===== config.mk =====
export PLATFORM = asap7
export DESIGN_NAME = hazard_unit_flat
export DESIGN_NICKNAME = d
export VERILOG_FILES = /design/src/rtl/hazard_pkg.sv /design/src/rtl/hazard_unit_if.sv /design/src/rtl/hazard_fwd_sel.sv /design/src/rtl/hazard_unit.sv /design/src/flat_wrapper.sv
export SDC_FILE = /design/constraint.sdc
export NUM_CORES = 1
export LEC_CHECK = 0
export ABC_CLOCK_PERIOD_IN_PS = 580
export BUFFER_PORTS_ARGS = -buffer_cell BUFx2_ASAP7_75t_R
export CAP_MARGIN = 20
export CORE_MARGIN = 1
export CORE_UTILIZATION = 38
export CORNER = TC
export CTS_CLUSTER_SIZE = 16
export DETAILED_ROUTE_END_ITERATION = 6
export PLACE_DENSITY_LB_ADDON = 0.1
export SLEW_MARGIN = 20
export SYNTH_ARGS = -nofsm -noshare
export SYNTH_HDL_FRONTEND = slang
export SYNTH_SLANG_ARGS = --single-unit

===== constraint.sdc =====
# times in ps, capacitances in fF
create_clock -name clk -period 580 [get_ports clk]
set_clock_uncertainty 10 [all_clocks]
set_input_delay 174 -clock clk [delete_from_list [all_inputs] [get_ports clk]]
set_output_delay 174 -clock clk [all_outputs]
set_load 5 [all_outputs]

===== src/rtl/hazard_pkg.sv =====
// Shared types and parameter defaults for the pipeline hazard unit.
package hazard_pkg;
    localparam int REG_W_DEF      = 5;
    localparam int CTRL_W_DEF     = 8;
    localparam int LOAD_STALL_DEF = 1;
    localparam int CNT_W_DEF      = 16;

    typedef enum logic [1:0] {
        FWD_RF  = 2'b00,
        FWD_WB  = 2'b01,
        FWD_MEM = 2'b10
    } fwd_sel_e;

    typedef enum logic {
        IDLE   = 1'b0,
        LSTALL = 1'b1
    } hz_state_e;
endpackage


===== src/rtl/hazard_unit_if.sv =====
// Pipeline-side signal bundle of the hazard unit; master drives pipeline state, slave is the unit.
interface hazard_unit_if #(
    parameter int REG_W  = hazard_pkg::REG_W_DEF,
    parameter int CTRL_W = hazard_pkg::CTRL_W_DEF,
    parameter int CNT_W  = hazard_pkg::CNT_W_DEF
);
    logic [REG_W-1:0]  rs1_id, rs2_id;
    logic              rs1_used_id, rs2_used_id;
    logic [REG_W-1:0]  rs1_ex, rs2_ex, rd_ex;
    logic              memread_ex, regwrite_ex, branch_taken_ex;
    logic [REG_W-1:0]  rd_mem, rd_wb;
    logic              regwrite_mem, regwrite_wb, ext_stall;
    logic [CTRL_W-1:0] ctrl_id_in, ctrl_id_out;
    logic              stall_if, stall_id, stall_ex, flush_id, flush_ex;
    logic [1:0]        fwd_a, fwd_b;
    logic [CNT_W-1:0]  stall_cnt;

    modport master (
        output rs1_id, rs2_id, rs1_used_id, rs2_used_id,
        output rs1_ex, rs2_ex, rd_ex, memread_ex, regwrite_ex, branch_taken_ex,
        output rd_mem, rd_wb, regwrite_mem, regwrite_wb, ext_stall, ctrl_id_in,
        input  ctrl_id_out, stall_if, stall_id, stall_ex, flush_id, flush_ex,
        input  fwd_a, fwd_b, stall_cnt
    );

    modport slave (
        input  rs1_id, rs2_id, rs1_used_id, rs2_used_id,
        input  rs1_ex, rs2_ex, rd_ex, memread_ex, regwrite_ex, branch_taken_ex,
        input  rd_mem, rd_wb, regwrite_mem, regwrite_wb, ext_stall, ctrl_id_in,
        output ctrl_id_out, stall_if, stall_id, stall_ex, flush_id, flush_ex,
        output fwd_a, fwd_b, stall_cnt
    );
endinterface


===== src/rtl/hazard_fwd_sel.sv =====
// EX operand bypass select; the youngest producer (MEM) wins over WB, x0 is never forwarded.
module hazard_fwd_sel
    import hazard_pkg::*;
#(
    parameter int REG_W = REG_W_DEF
) (
    input  logic [REG_W-1:0] rs,
    input  logic [REG_W-1:0] rd_mem,
    input  logic [REG_W-1:0] rd_wb,
    input  logic             regwrite_mem,
    input  logic             regwrite_wb,
    output fwd_sel_e         sel
);
    always_comb begin
        sel = FWD_RF;
        if (regwrite_mem && (rd_mem != '0) && (rd_mem == rs))
            sel = FWD_MEM;
        else if (regwrite_wb && (rd_wb != '0) && (rd_wb == rs))
            sel = FWD_WB;
    end
endmodule


===== src/rtl/hazard_unit.sv =====
// Load-use stall, branch flush and operand forwarding control for a 5-stage pipeline.
// state  | meaning
// IDLE   | no load stall pending beyond the current cycle
// LSTALL | holding IF/ID and bubbling EX until rem reaches 1
module hazard_unit
    import hazard_pkg::*;
#(
    parameter int REG_W      = REG_W_DEF,
    parameter int CTRL_W     = CTRL_W_DEF,
    parameter int LOAD_STALL = LOAD_STALL_DEF,
    parameter int CNT_W      = CNT_W_DEF
) (
    input  logic         clk,
    input  logic         rst_n,
    hazard_unit_if.slave hz
);
    hz_state_e        state, state_nxt;
    logic [1:0]       rem, rem_nxt;
    logic [CNT_W-1:0] cnt_q;
    logic             hit, load_stall;
    fwd_sel_e         sel_a, sel_b;

    assign hit = hz.memread_ex && hz.regwrite_ex && (hz.rd_ex != '0) &&
                 ((hz.rs1_used_id && (hz.rs1_id == hz.rd_ex)) ||
                  (hz.rs2_used_id && (hz.rs2_id == hz.rd_ex)));

    always_ff @(posedge clk or negedge rst_n) begin
        if (!rst_n) begin
            state <= IDLE;
            rem   <= 2'd0;
            cnt_q <= '0;
        end else begin
            state <= state_nxt;
            rem   <= rem_nxt;
            if (load_stall && (cnt_q != '1))
                cnt_q <= cnt_q + 1'b1;
        end
    end

    // ext_stall freezes everything; a taken branch kills the wrong-path load stall.
    always_comb begin
        state_nxt = state;
        rem_nxt   = rem;
        if (hz.ext_stall) begin
            state_nxt = state;
            rem_nxt   = rem;
        end else if (hz.branch_taken_ex) begin
            state_nxt = IDLE;
            rem_nxt   = 2'd0;
        end else if (state == LSTALL) begin
            if (rem == 2'd1) begin
                state_nxt = IDLE;
                rem_nxt   = 2'd0;
            end else begin
                rem_nxt = rem - 2'd1;
            end
        end else if (hit && (LOAD_STALL > 1)) begin
            state_nxt = LSTALL;
            rem_nxt   = 2'(LOAD_STALL - 1);
        end
    end

    always_comb begin
        hz.stall_if = 1'b0;
        hz.stall_id = 1'b0;
        hz.stall_ex = 1'b0;
        hz.flush_id = 1'b0;
        hz.flush_ex = 1'b0;
        load_stall  = 1'b0;
        if (!rst_n) begin
            load_stall = 1'b0;
        end else if (hz.ext_stall) begin
            hz.stall_if = 1'b1;
            hz.stall_id = 1'b1;
            hz.stall_ex = 1'b1;
        end else if (hz.branch_taken_ex) begin
            hz.flush_id = 1'b1;
            hz.flush_ex = 1'b1;
        end else if ((state == LSTALL) || hit) begin
            hz.stall_if = 1'b1;
            hz.stall_id = 1'b1;
            hz.flush_ex = 1'b1;
            load_stall  = 1'b1;
        end
    end

    assign hz.ctrl_id_out = (!rst_n || hz.flush_ex) ? {CTRL_W{1'b0}} : hz.ctrl_id_in;
    assign hz.stall_cnt   = cnt_q;
    assign hz.fwd_a       = rst_n ? sel_a : FWD_RF;
    assign hz.fwd_b       = rst_n ? sel_b : FWD_RF;

    hazard_fwd_sel #(.REG_W(REG_W)) u_fwd_a (
        .rs           (hz.rs1_ex),
        .rd_mem       (hz.rd_mem),
        .rd_wb        (hz.rd_wb),
        .regwrite_mem (hz.regwrite_mem),
        .regwrite_wb  (hz.regwrite_wb),
        .sel          (sel_a)
    );

    hazard_fwd_sel #(.REG_W(REG_W)) u_fwd_b (
        .rs           (hz.rs2_ex),
        .rd_mem       (hz.rd_mem),
        .rd_wb        (hz.rd_wb),
        .regwrite_mem (hz.regwrite_mem),
        .regwrite_wb  (hz.regwrite_wb),
        .sel          (sel_b)
    );
endmodule

===== src/flat_wrapper.sv =====
// flat-port wrapper written by rule: the top's interface ports become plain ports
module hazard_unit_flat import hazard_pkg::*;
#(
    parameter int REG_W      = REG_W_DEF,
    parameter int CTRL_W     = CTRL_W_DEF,
    parameter int LOAD_STALL = LOAD_STALL_DEF,
    parameter int CNT_W      = CNT_W_DEF
)
  (clk, rst_n, hz_rs1_id, hz_rs2_id, hz_rs1_used_id, hz_rs2_used_id, hz_rs1_ex, hz_rs2_ex, hz_rd_ex, hz_memread_ex, hz_regwrite_ex, hz_branch_taken_ex, hz_rd_mem, hz_rd_wb, hz_regwrite_mem, hz_regwrite_wb, hz_ext_stall, hz_ctrl_id_in, hz_ctrl_id_out, hz_stall_if, hz_stall_id, hz_stall_ex, hz_flush_id, hz_flush_ex, hz_fwd_a, hz_fwd_b, hz_stall_cnt);
  hazard_unit_if #(.REG_W(REG_W), .CTRL_W(CTRL_W), .CNT_W(CNT_W)) hz_i ();
  input  logic clk;
  input  logic rst_n;
  input wire logic [$bits(hz_i.rs1_id)-1:0] hz_rs1_id;
  input wire logic [$bits(hz_i.rs2_id)-1:0] hz_rs2_id;
  input wire logic [$bits(hz_i.rs1_used_id)-1:0] hz_rs1_used_id;
  input wire logic [$bits(hz_i.rs2_used_id)-1:0] hz_rs2_used_id;
  input wire logic [$bits(hz_i.rs1_ex)-1:0] hz_rs1_ex;
  input wire logic [$bits(hz_i.rs2_ex)-1:0] hz_rs2_ex;
  input wire logic [$bits(hz_i.rd_ex)-1:0] hz_rd_ex;
  input wire logic [$bits(hz_i.memread_ex)-1:0] hz_memread_ex;
  input wire logic [$bits(hz_i.regwrite_ex)-1:0] hz_regwrite_ex;
  input wire logic [$bits(hz_i.branch_taken_ex)-1:0] hz_branch_taken_ex;
  input wire logic [$bits(hz_i.rd_mem)-1:0] hz_rd_mem;
  input wire logic [$bits(hz_i.rd_wb)-1:0] hz_rd_wb;
  input wire logic [$bits(hz_i.regwrite_mem)-1:0] hz_regwrite_mem;
  input wire logic [$bits(hz_i.regwrite_wb)-1:0] hz_regwrite_wb;
  input wire logic [$bits(hz_i.ext_stall)-1:0] hz_ext_stall;
  input wire logic [$bits(hz_i.ctrl_id_in)-1:0] hz_ctrl_id_in;
  output wire logic [$bits(hz_i.ctrl_id_out)-1:0] hz_ctrl_id_out;
  output wire logic [$bits(hz_i.stall_if)-1:0] hz_stall_if;
  output wire logic [$bits(hz_i.stall_id)-1:0] hz_stall_id;
  output wire logic [$bits(hz_i.stall_ex)-1:0] hz_stall_ex;
  output wire logic [$bits(hz_i.flush_id)-1:0] hz_flush_id;
  output wire logic [$bits(hz_i.flush_ex)-1:0] hz_flush_ex;
  output wire logic [$bits(hz_i.fwd_a)-1:0] hz_fwd_a;
  output wire logic [$bits(hz_i.fwd_b)-1:0] hz_fwd_b;
  output wire logic [$bits(hz_i.stall_cnt)-1:0] hz_stall_cnt;
  assign hz_i.rs1_id = hz_rs1_id;
  assign hz_i.rs2_id = hz_rs2_id;
  assign hz_i.rs1_used_id = hz_rs1_used_id;
  assign hz_i.rs2_used_id = hz_rs2_used_id;
  assign hz_i.rs1_ex = hz_rs1_ex;
  assign hz_i.rs2_ex = hz_rs2_ex;
  assign hz_i.rd_ex = hz_rd_ex;
  assign hz_i.memread_ex = hz_memread_ex;
  assign hz_i.regwrite_ex = hz_regwrite_ex;
  assign hz_i.branch_taken_ex = hz_branch_taken_ex;
  assign hz_i.rd_mem = hz_rd_mem;
  assign hz_i.rd_wb = hz_rd_wb;
  assign hz_i.regwrite_mem = hz_regwrite_mem;
  assign hz_i.regwrite_wb = hz_regwrite_wb;
  assign hz_i.ext_stall = hz_ext_stall;
  assign hz_i.ctrl_id_in = hz_ctrl_id_in;
  assign hz_ctrl_id_out = hz_i.ctrl_id_out;
  assign hz_stall_if = hz_i.stall_if;
  assign hz_stall_id = hz_i.stall_id;
  assign hz_stall_ex = hz_i.stall_ex;
  assign hz_flush_id = hz_i.flush_id;
  assign hz_flush_ex = hz_i.flush_ex;
  assign hz_fwd_a = hz_i.fwd_a;
  assign hz_fwd_b = hz_i.fwd_b;
  assign hz_stall_cnt = hz_i.stall_cnt;
  hazard_unit #(.REG_W(REG_W), .CTRL_W(CTRL_W), .LOAD_STALL(LOAD_STALL), .CNT_W(CNT_W)) u_core (.clk(clk), .rst_n(rst_n), .hz(hz_i));
endmodule

### Word-level counts from Yosys, hierarchy flattened

Cells that the tools add are included.

| storage, ports and cells | value |
|---|---|
| bits in registers | 19 |
| bits of input ports | 53 |
| output and inout bits | 33 |
| logic and storage cells | 62 |

| cells by class | value |
|---|---|
| add/sub/neg operators | 2 |
| equal/unequal tests | 8 |
| multiplexer cells | 27 |
| bitwise operators | 1 |
| reduce and logical (&&, ||, !) cells | 21 |

Operators with widths:

| cell | count |
|---|---|
| == test 5 bit | 6 |
| two-way mux 1 bit | 19 |
| adder 16 x 1 -> 16 bit (second input constant) | 1 |
| != test 16 bit (second input constant) | 1 |
| nonzero test 5 bit | 3 |
| two-way mux 2 bit | 7 |
| logical AND 1 bit | 12 |
| two-way mux 8 bit | 1 |
| logical OR 1 bit | 3 |
| == test 2 x 1 -> 1 bit (second input constant) | 1 |
| AND reduction 2 bit | 1 |
| nonzero test 2 bit | 1 |
| subtractor 2 x 1 -> 2 bit (second input constant) | 1 |
| logical NOT 1 bit | 1 |
| inverter 1 bit | 1 |

### Longest topological paths before layout

| logic depth | value |
|---|---|
| depth in word-level cells | 11 |
| depth in mapped cells | 8 |

### Hierarchy

A second synthesis with hierarchy kept.

| unflattened totals | value |
|---|---|
| cells, all modules | 186 |
| area, all modules | 24.961 µm² |

By module, submodules not included:

| module | instances | cells each | area an instance (µm²) | sequential area each (µm²) |
|---|---|---|---|---|
| hazard_unit | 1 | 144 | 19.479 | 7.203 |
| hazard_fwd_sel | 2 | 21 | 2.741 | 0.000 |

### Worst setup path before layout

Ideal clock, no wire load.

| timing path | value |
|---|---|
| kind | input -> output |
| from | input hz_rs1_id[0] |
| to | output hz_ctrl_id_out[0] |
| arrival time | 382.9 ps |
| data required time | 396.0 ps |
| setup slack | 13.1 ps |
| cell stages on the path | 7 |
| path buffers | 0 |
| cell sequence | XNOR2x2 OA211x2 AND4x1 OA21x2 OR3x1 AOI21x1 AND2x2 |

| on the way | value |
|---|---|
| longest elaborated chain between the ends | 11 |

Ends and longest elaborated chain:

| item | RTL line | RTL |
|---|---|---|
| start, declared | flat_wrapper.sv:13 | `input wire logic [$bits(hz_i.rs1_id)-1:0] hz_rs1_id;` |
| == test 5 bit | hazard_unit.sv:24 | `((hz.rs1_used_id && (hz.rs1_id == hz.rd_ex)) \|\|` |
| logical AND 1 bit | hazard_unit.sv:24 |  |
| logical OR 1 bit | hazard_unit.sv:24 |  |
| logical AND 1 bit | hazard_unit.sv:23 | `assign hit = hz.memread_ex && hz.regwrite_ex && (hz.rd_ex != '0) &&` |
| logical OR 1 bit | hazard_unit.sv:79 | `end else if ((state == LSTALL) \|\| hit) begin` |
| two-way mux 1 bit | hazard_unit.sv:79 |  |
| two-way mux 1 bit | hazard_unit.sv:76 | `end else if (hz.branch_taken_ex) begin` |
| two-way mux 1 bit | hazard_unit.sv:72 | `end else if (hz.ext_stall) begin` |
| two-way mux 1 bit | hazard_unit.sv:70 | `if (!rst_n) begin` |
| logical OR 1 bit | hazard_unit.sv:87 | `assign hz.ctrl_id_out = (!rst_n \|\| hz.flush_ex) ? {CTRL_W{1'b0}} : hz.ctrl_id_in;` |
| two-way mux 8 bit | hazard_unit.sv:87 |  |
| end, declared | flat_wrapper.sv:29 | `output wire logic [$bits(hz_i.ctrl_id_out)-1:0] hz_ctrl_id_out;` |

No other way between the ends.

### Worst setup path in the final report

| timing path | value |
|---|---|
| from | input hz_rd_ex[0] |
| to | output hz_ctrl_id_out[2] |

| on the way | value |
|---|---|
| longest elaborated chain between the ends | 11 |
| elaborated cells between the ends (all ways) | 15 |

Ends and longest elaborated chain:

| item | RTL line | RTL |
|---|---|---|
| start, declared | flat_wrapper.sv:19 | `input wire logic [$bits(hz_i.rd_ex)-1:0] hz_rd_ex;` |
| == test 5 bit (on tied branches) | hazard_unit.sv:24, hazard_unit.sv:25 |  |
| logical AND 1 bit (on tied branches) | hazard_unit.sv:24, hazard_unit.sv:25 |  |
| logical OR 1 bit | hazard_unit.sv:24 |  |
| logical AND 1 bit * | hazard_unit.sv:23 |  |
| logical OR 1 bit * | hazard_unit.sv:79 |  |
| two-way mux 1 bit * | hazard_unit.sv:79 |  |
| two-way mux 1 bit * | hazard_unit.sv:76 |  |
| two-way mux 1 bit * | hazard_unit.sv:72 |  |
| two-way mux 1 bit * | hazard_unit.sv:70 |  |
| logical OR 1 bit * | hazard_unit.sv:87 |  |
| two-way mux 8 bit * | hazard_unit.sv:87 |  |

Every way passes the cells marked *; elsewhere a longest branch is shown, timed or not.

==> metrics.md <==
| Metric | Value |
|---|---|
| Simple-gate share of the synthesized area | 25.91% |
| Maximum VDD drop | 0.0007159 V |
| Largest net degree at the start of global routing | 23 |
| Fin. max-slew vios | 0 |
| Num rows | 28 |
| Family with the most delay on the worst path | compound AO/OA/AOI/OAI gates |
| CP cell instances | BUFx12f -> XNOR2x2 -> OA211x2 -> AND4x1 -> OA21x2 -> OR3x1 -> AOI21x1 -> AND2x2 -> BUFx6f |
| Register Area | 7.203 um2 |
| Fin cells | 334 |
| Die width | 9.840 um |
| Pwr Total | 96.72 uW |
| WP buf/inv | 2 |
| Switching Fraction | 32.60% |
| Mapped Cells | 170 |
| DP HPWL | 440.3 um |
| # diodes | 0 |
| Wire per inst | 1.536 um |
| Largest fanout on the critical path | 8 |
| Cell area after synthesis | 23.36 um2 |
| Outcome | complete, but fails checks |
| Final #Nets | 332 |
| XOR/XNOR Fraction of Synth Area | 27.90% |
| Main combinational cell family by area after synthesis | XOR/XNOR gates |
| Setup_tns | -71.23 ps |
| Global-route wire length before repair | 839 um |
| FILL cells | 343 |
| Drt pass-1 iters | 2 |
| CP Capture Type | output pin |
| Core region area | 58.79 um2 |
| Crit path kind | input port to output pin |
| Fin worst setup slack | -9.495 ps |
| Slowest stage cell, crit path | OA211x2 |
| Via/cell ratio | 5.596 |
| Die area | 96.83 um2 |
| CP startpoint kind | input port |
| WP data required | 396 ps |
| Clock power share | 25.7% |
| DRT antenna net count | 0 |
| Top Ports | 86 |
| Multi-input gate area | 14.57 um2 |
| Period utilization | 101.6% |
| H-tree Lvls | 1 |
| Max-cap viol count | 0 |
| Clock-pin slew on the worst setup and hold paths | 32 ps |
| P_int | 65.16 uW |
| CTS tree | done |
| Max Buffers Root-to-Sink | 2 |
| Final GP Congestion | 0.5639 |
| Post-synthesis sequential area ratio | 30.84% |
| Final hold violation count | 0 |
| DR DRC count | 0 |
| Final min period | 589.5 ps |
| HP Class | flip-flop to flip-flop |
| Sequential share of power | 33.9% |
| Worst Tran Pin Value | 62.97 ps |
| Largest stage delay, worst path | 34 ps |
| Worst Path Arrival | 405 ps |
| Port bufs | 85 |
| Unrepaired setup endpoints after global routing | yes |
| GR Overflow Total | 0 |
| Leak | 29.25 nW |
| Total Routed Length | 513 um |
| Fmax | 1.696 GHz |
| Syn_area_per_cell | 0.1374 um2 |
| Setup violations, final | 8 |
| Clock Sinks | 19 |
| Share of layout cells above drive strength 1 | 56.12% |
| Post-CTS Hold Fix Bufs | 0 |
| Initial core utilization | 39.73% |
| Die height | 9.840 um |
| Worst-Skew Late Latency | 47 ps |
| Vias in the first global route | 1859 |
| Drt initial violations | 19 |
| Clk root buf | BUFx2 |
| Vias | 1869 |
| P_sw | 31.53 uW |
| Yosys cell types | 28 |
| Seq cells post-synth | 19 |
| Ys Warns | 1 |
| Failing checks | negative setup slack |
| Worst slew margin | 80.32% |
| Power Density | 2901 mW/mm2 |
| Comb pwr share | 40.4% |
| Adder-Cell Fraction of Synth Area | 0% |
| Placed insts | 329 |
| Compound-Gate Fraction of Synth Area | 8.552% |
| Dpl cell area | 31.81 um2 |
| Area delta synth->final | 42.76% |
| Fin util | 56.72% |
| Cell area after layout | 33.34 um2 |
| All-layer global routing usage | 6.669% |
| Total CTS buffers | 3 |
==> cell type report <==
| type | count | area share, % |
|---|---|---|
| repair buffers | 89 | 22.69 |
| flip-flops and latches | 19 | 21.60 |
| tie cells | 19 | 2.492 |
| clock buffers | 4 | 1.268 |
| well taps | 56 | 4.897 |
| multi-input cells | 122 | 43.68 |
| inverters | 25 | 3.367 |
==> worst register-to-register path, delay by kind of cell (launching register included) <==
family | cells | stage delay, ps
AND/OR/NAND/NOR | 5 | 186
XOR/XNOR | 1 | 28
flip-flops | 1 | 82
AO/OA/AOI/OAI | 1 | 36
==> placed cells by master, fill, tap and decap left out, drive strengths merged <==
cell type,instances
AND5,3
AOI21,6
AND3,15
OR4,3
TIEHI,19
NAND2,4
AND4,9
DFFASRHQN,19
OA21,5
OR2,1
OAI21,2
NOR2,8
INV,25
OR5,3
XNOR2,40
AND2,12
OA211,1
BUF,93
AO21,5
OR3,5
==> path summary, 6_finish.rpt <==
kind / startpoint / slack, ps / cells after the start / to
min: u_core.hz.stall_cnt[15]$_DFFE_PN0P_ / 47 / 1 / u_core.hz.stall_cnt[15]$_DFFE_PN0P_
max in group asynchronous: rst_n / 388 / 2 / u_core.hz.stall_cnt[5]$_DFFE_PN0P_
min in group asynchronous: rst_n / 107 / 1 / u_core.rem[0]$_DFFE_PN0P_
max reg2reg: u_core.hz.stall_cnt[9]$_DFFE_PN0P_ / 226 / 7 / u_core.hz.stall_cnt[10]$_DFFE_PN0P_
max: hz_rd_ex[0] / -9 / 9 / hz_ctrl_id_out[2]
min reg2reg: u_core.hz.stall_cnt[15]$_DFFE_PN0P_ / 47 / 1 / u_core.hz.stall_cnt[15]$_DFFE_PN0P_
==> sequential cells by signal, indices dropped and copies added (netlist names) <==
name,count
u_core.hz.stall_cnt,16
u_core.rem,2
u_core.state,1
==> synthesized netlist by cell type <==
| cell | count | share of area [%] |
|---|---|---|
| BUFx3 | 1 | 0.37 |
| AND3x2 | 5 | 2.2 |
| AOI21x1 | 6 | 3.0 |
| AND2x2 | 11 | 4.1 |
| AND4x2 | 3 | 1.5 |
| INVx2 | 2 | 0.50 |
| NAND2x1 | 4 | 1.5 |
| OA211x2 | 1 | 0.50 |
| AO21x1 | 5 | 1.9 |
| OA21x2 | 5 | 2.2 |
| OR2x2 | 1 | 0.37 |
| BUFx12f | 1 | 1.1 |
| BUFx2 | 1 | 0.31 |
| AND3x1 | 10 | 3.7 |
| AND5x1 | 3 | 1.5 |
| INVx1 | 23 | 4.3 |
| OR3x1 | 5 | 1.9 |
| AND4x1 | 6 | 2.6 |
| AND2x4 | 1 | 0.62 |
| NOR2x1 | 8 | 3.0 |
| OAI21x1 | 2 | 1.0 |
| XNOR2x1 | 7 | 5.2 |
| OR5x1 | 3 | 1.5 |
| OR4x2 | 1 | 0.50 |
| TIEHIx1 | 1 | 0.19 |
| DFFASRHQNx1 | 19 | 31 |
| OR4x1 | 2 | 0.87 |
| XNOR2x2 | 33 | 23 |
==> cells by family (layout without fill, tap and decap cells) <==
kind of cell              Yosys count  after routing
xor gates and xnor gates           40             40
AOI/OAI and AO/OA                  19             19
other                               1             19
and+or+nand+nor                    63             63
buffers and inverters              28            118
DFF                                19             19
==> through the flow <==
step | hold WS [ps] | setup WS (ps)
2_1_floorplan | 46.69 | 13.08
3_3_place_gp | 48.72 | -29.76
3_5_place_dp | 49.07 | -33.63
4_1_cts | 47.62 | -9.793
5_1_grt | 49.91 | -16.89
6_report | 47.38 | -9.495
==> power groups by stage <==
stage | clock [mW] | combinational, mW | sequential [mW]
floorplan | 0 | 0.0232 | 0.0337
global placement | 0 | 0.0367 | 0.0339
detailed placement | 0 | 0.0367 | 0.0338
CTS | 0.0253 | 0.0389 | 0.0328
global route | 0.0264 | 0.0407 | 0.0328
finish | 0.0249 | 0.0391 | 0.0327
==> per-layer routing <==
metal	track usage (%)	wire length, um
M6	0	0
M7	0	0
M2	15.08	205
M5	3.296	37
M3	11.56	216
M4	3.079	54
==> repair_timing <==
action / in CTS / in global routing
cloned: 0 / 0
setup buffers: 1 / 0
pin swaps: 13 / 0
endpoints found under the hold margin: 0 / 0
resized for setup: 33 / 5
endpoints found under the setup margin: 9 / 10
No activity file was read; power rests on OpenSTA's default activity.
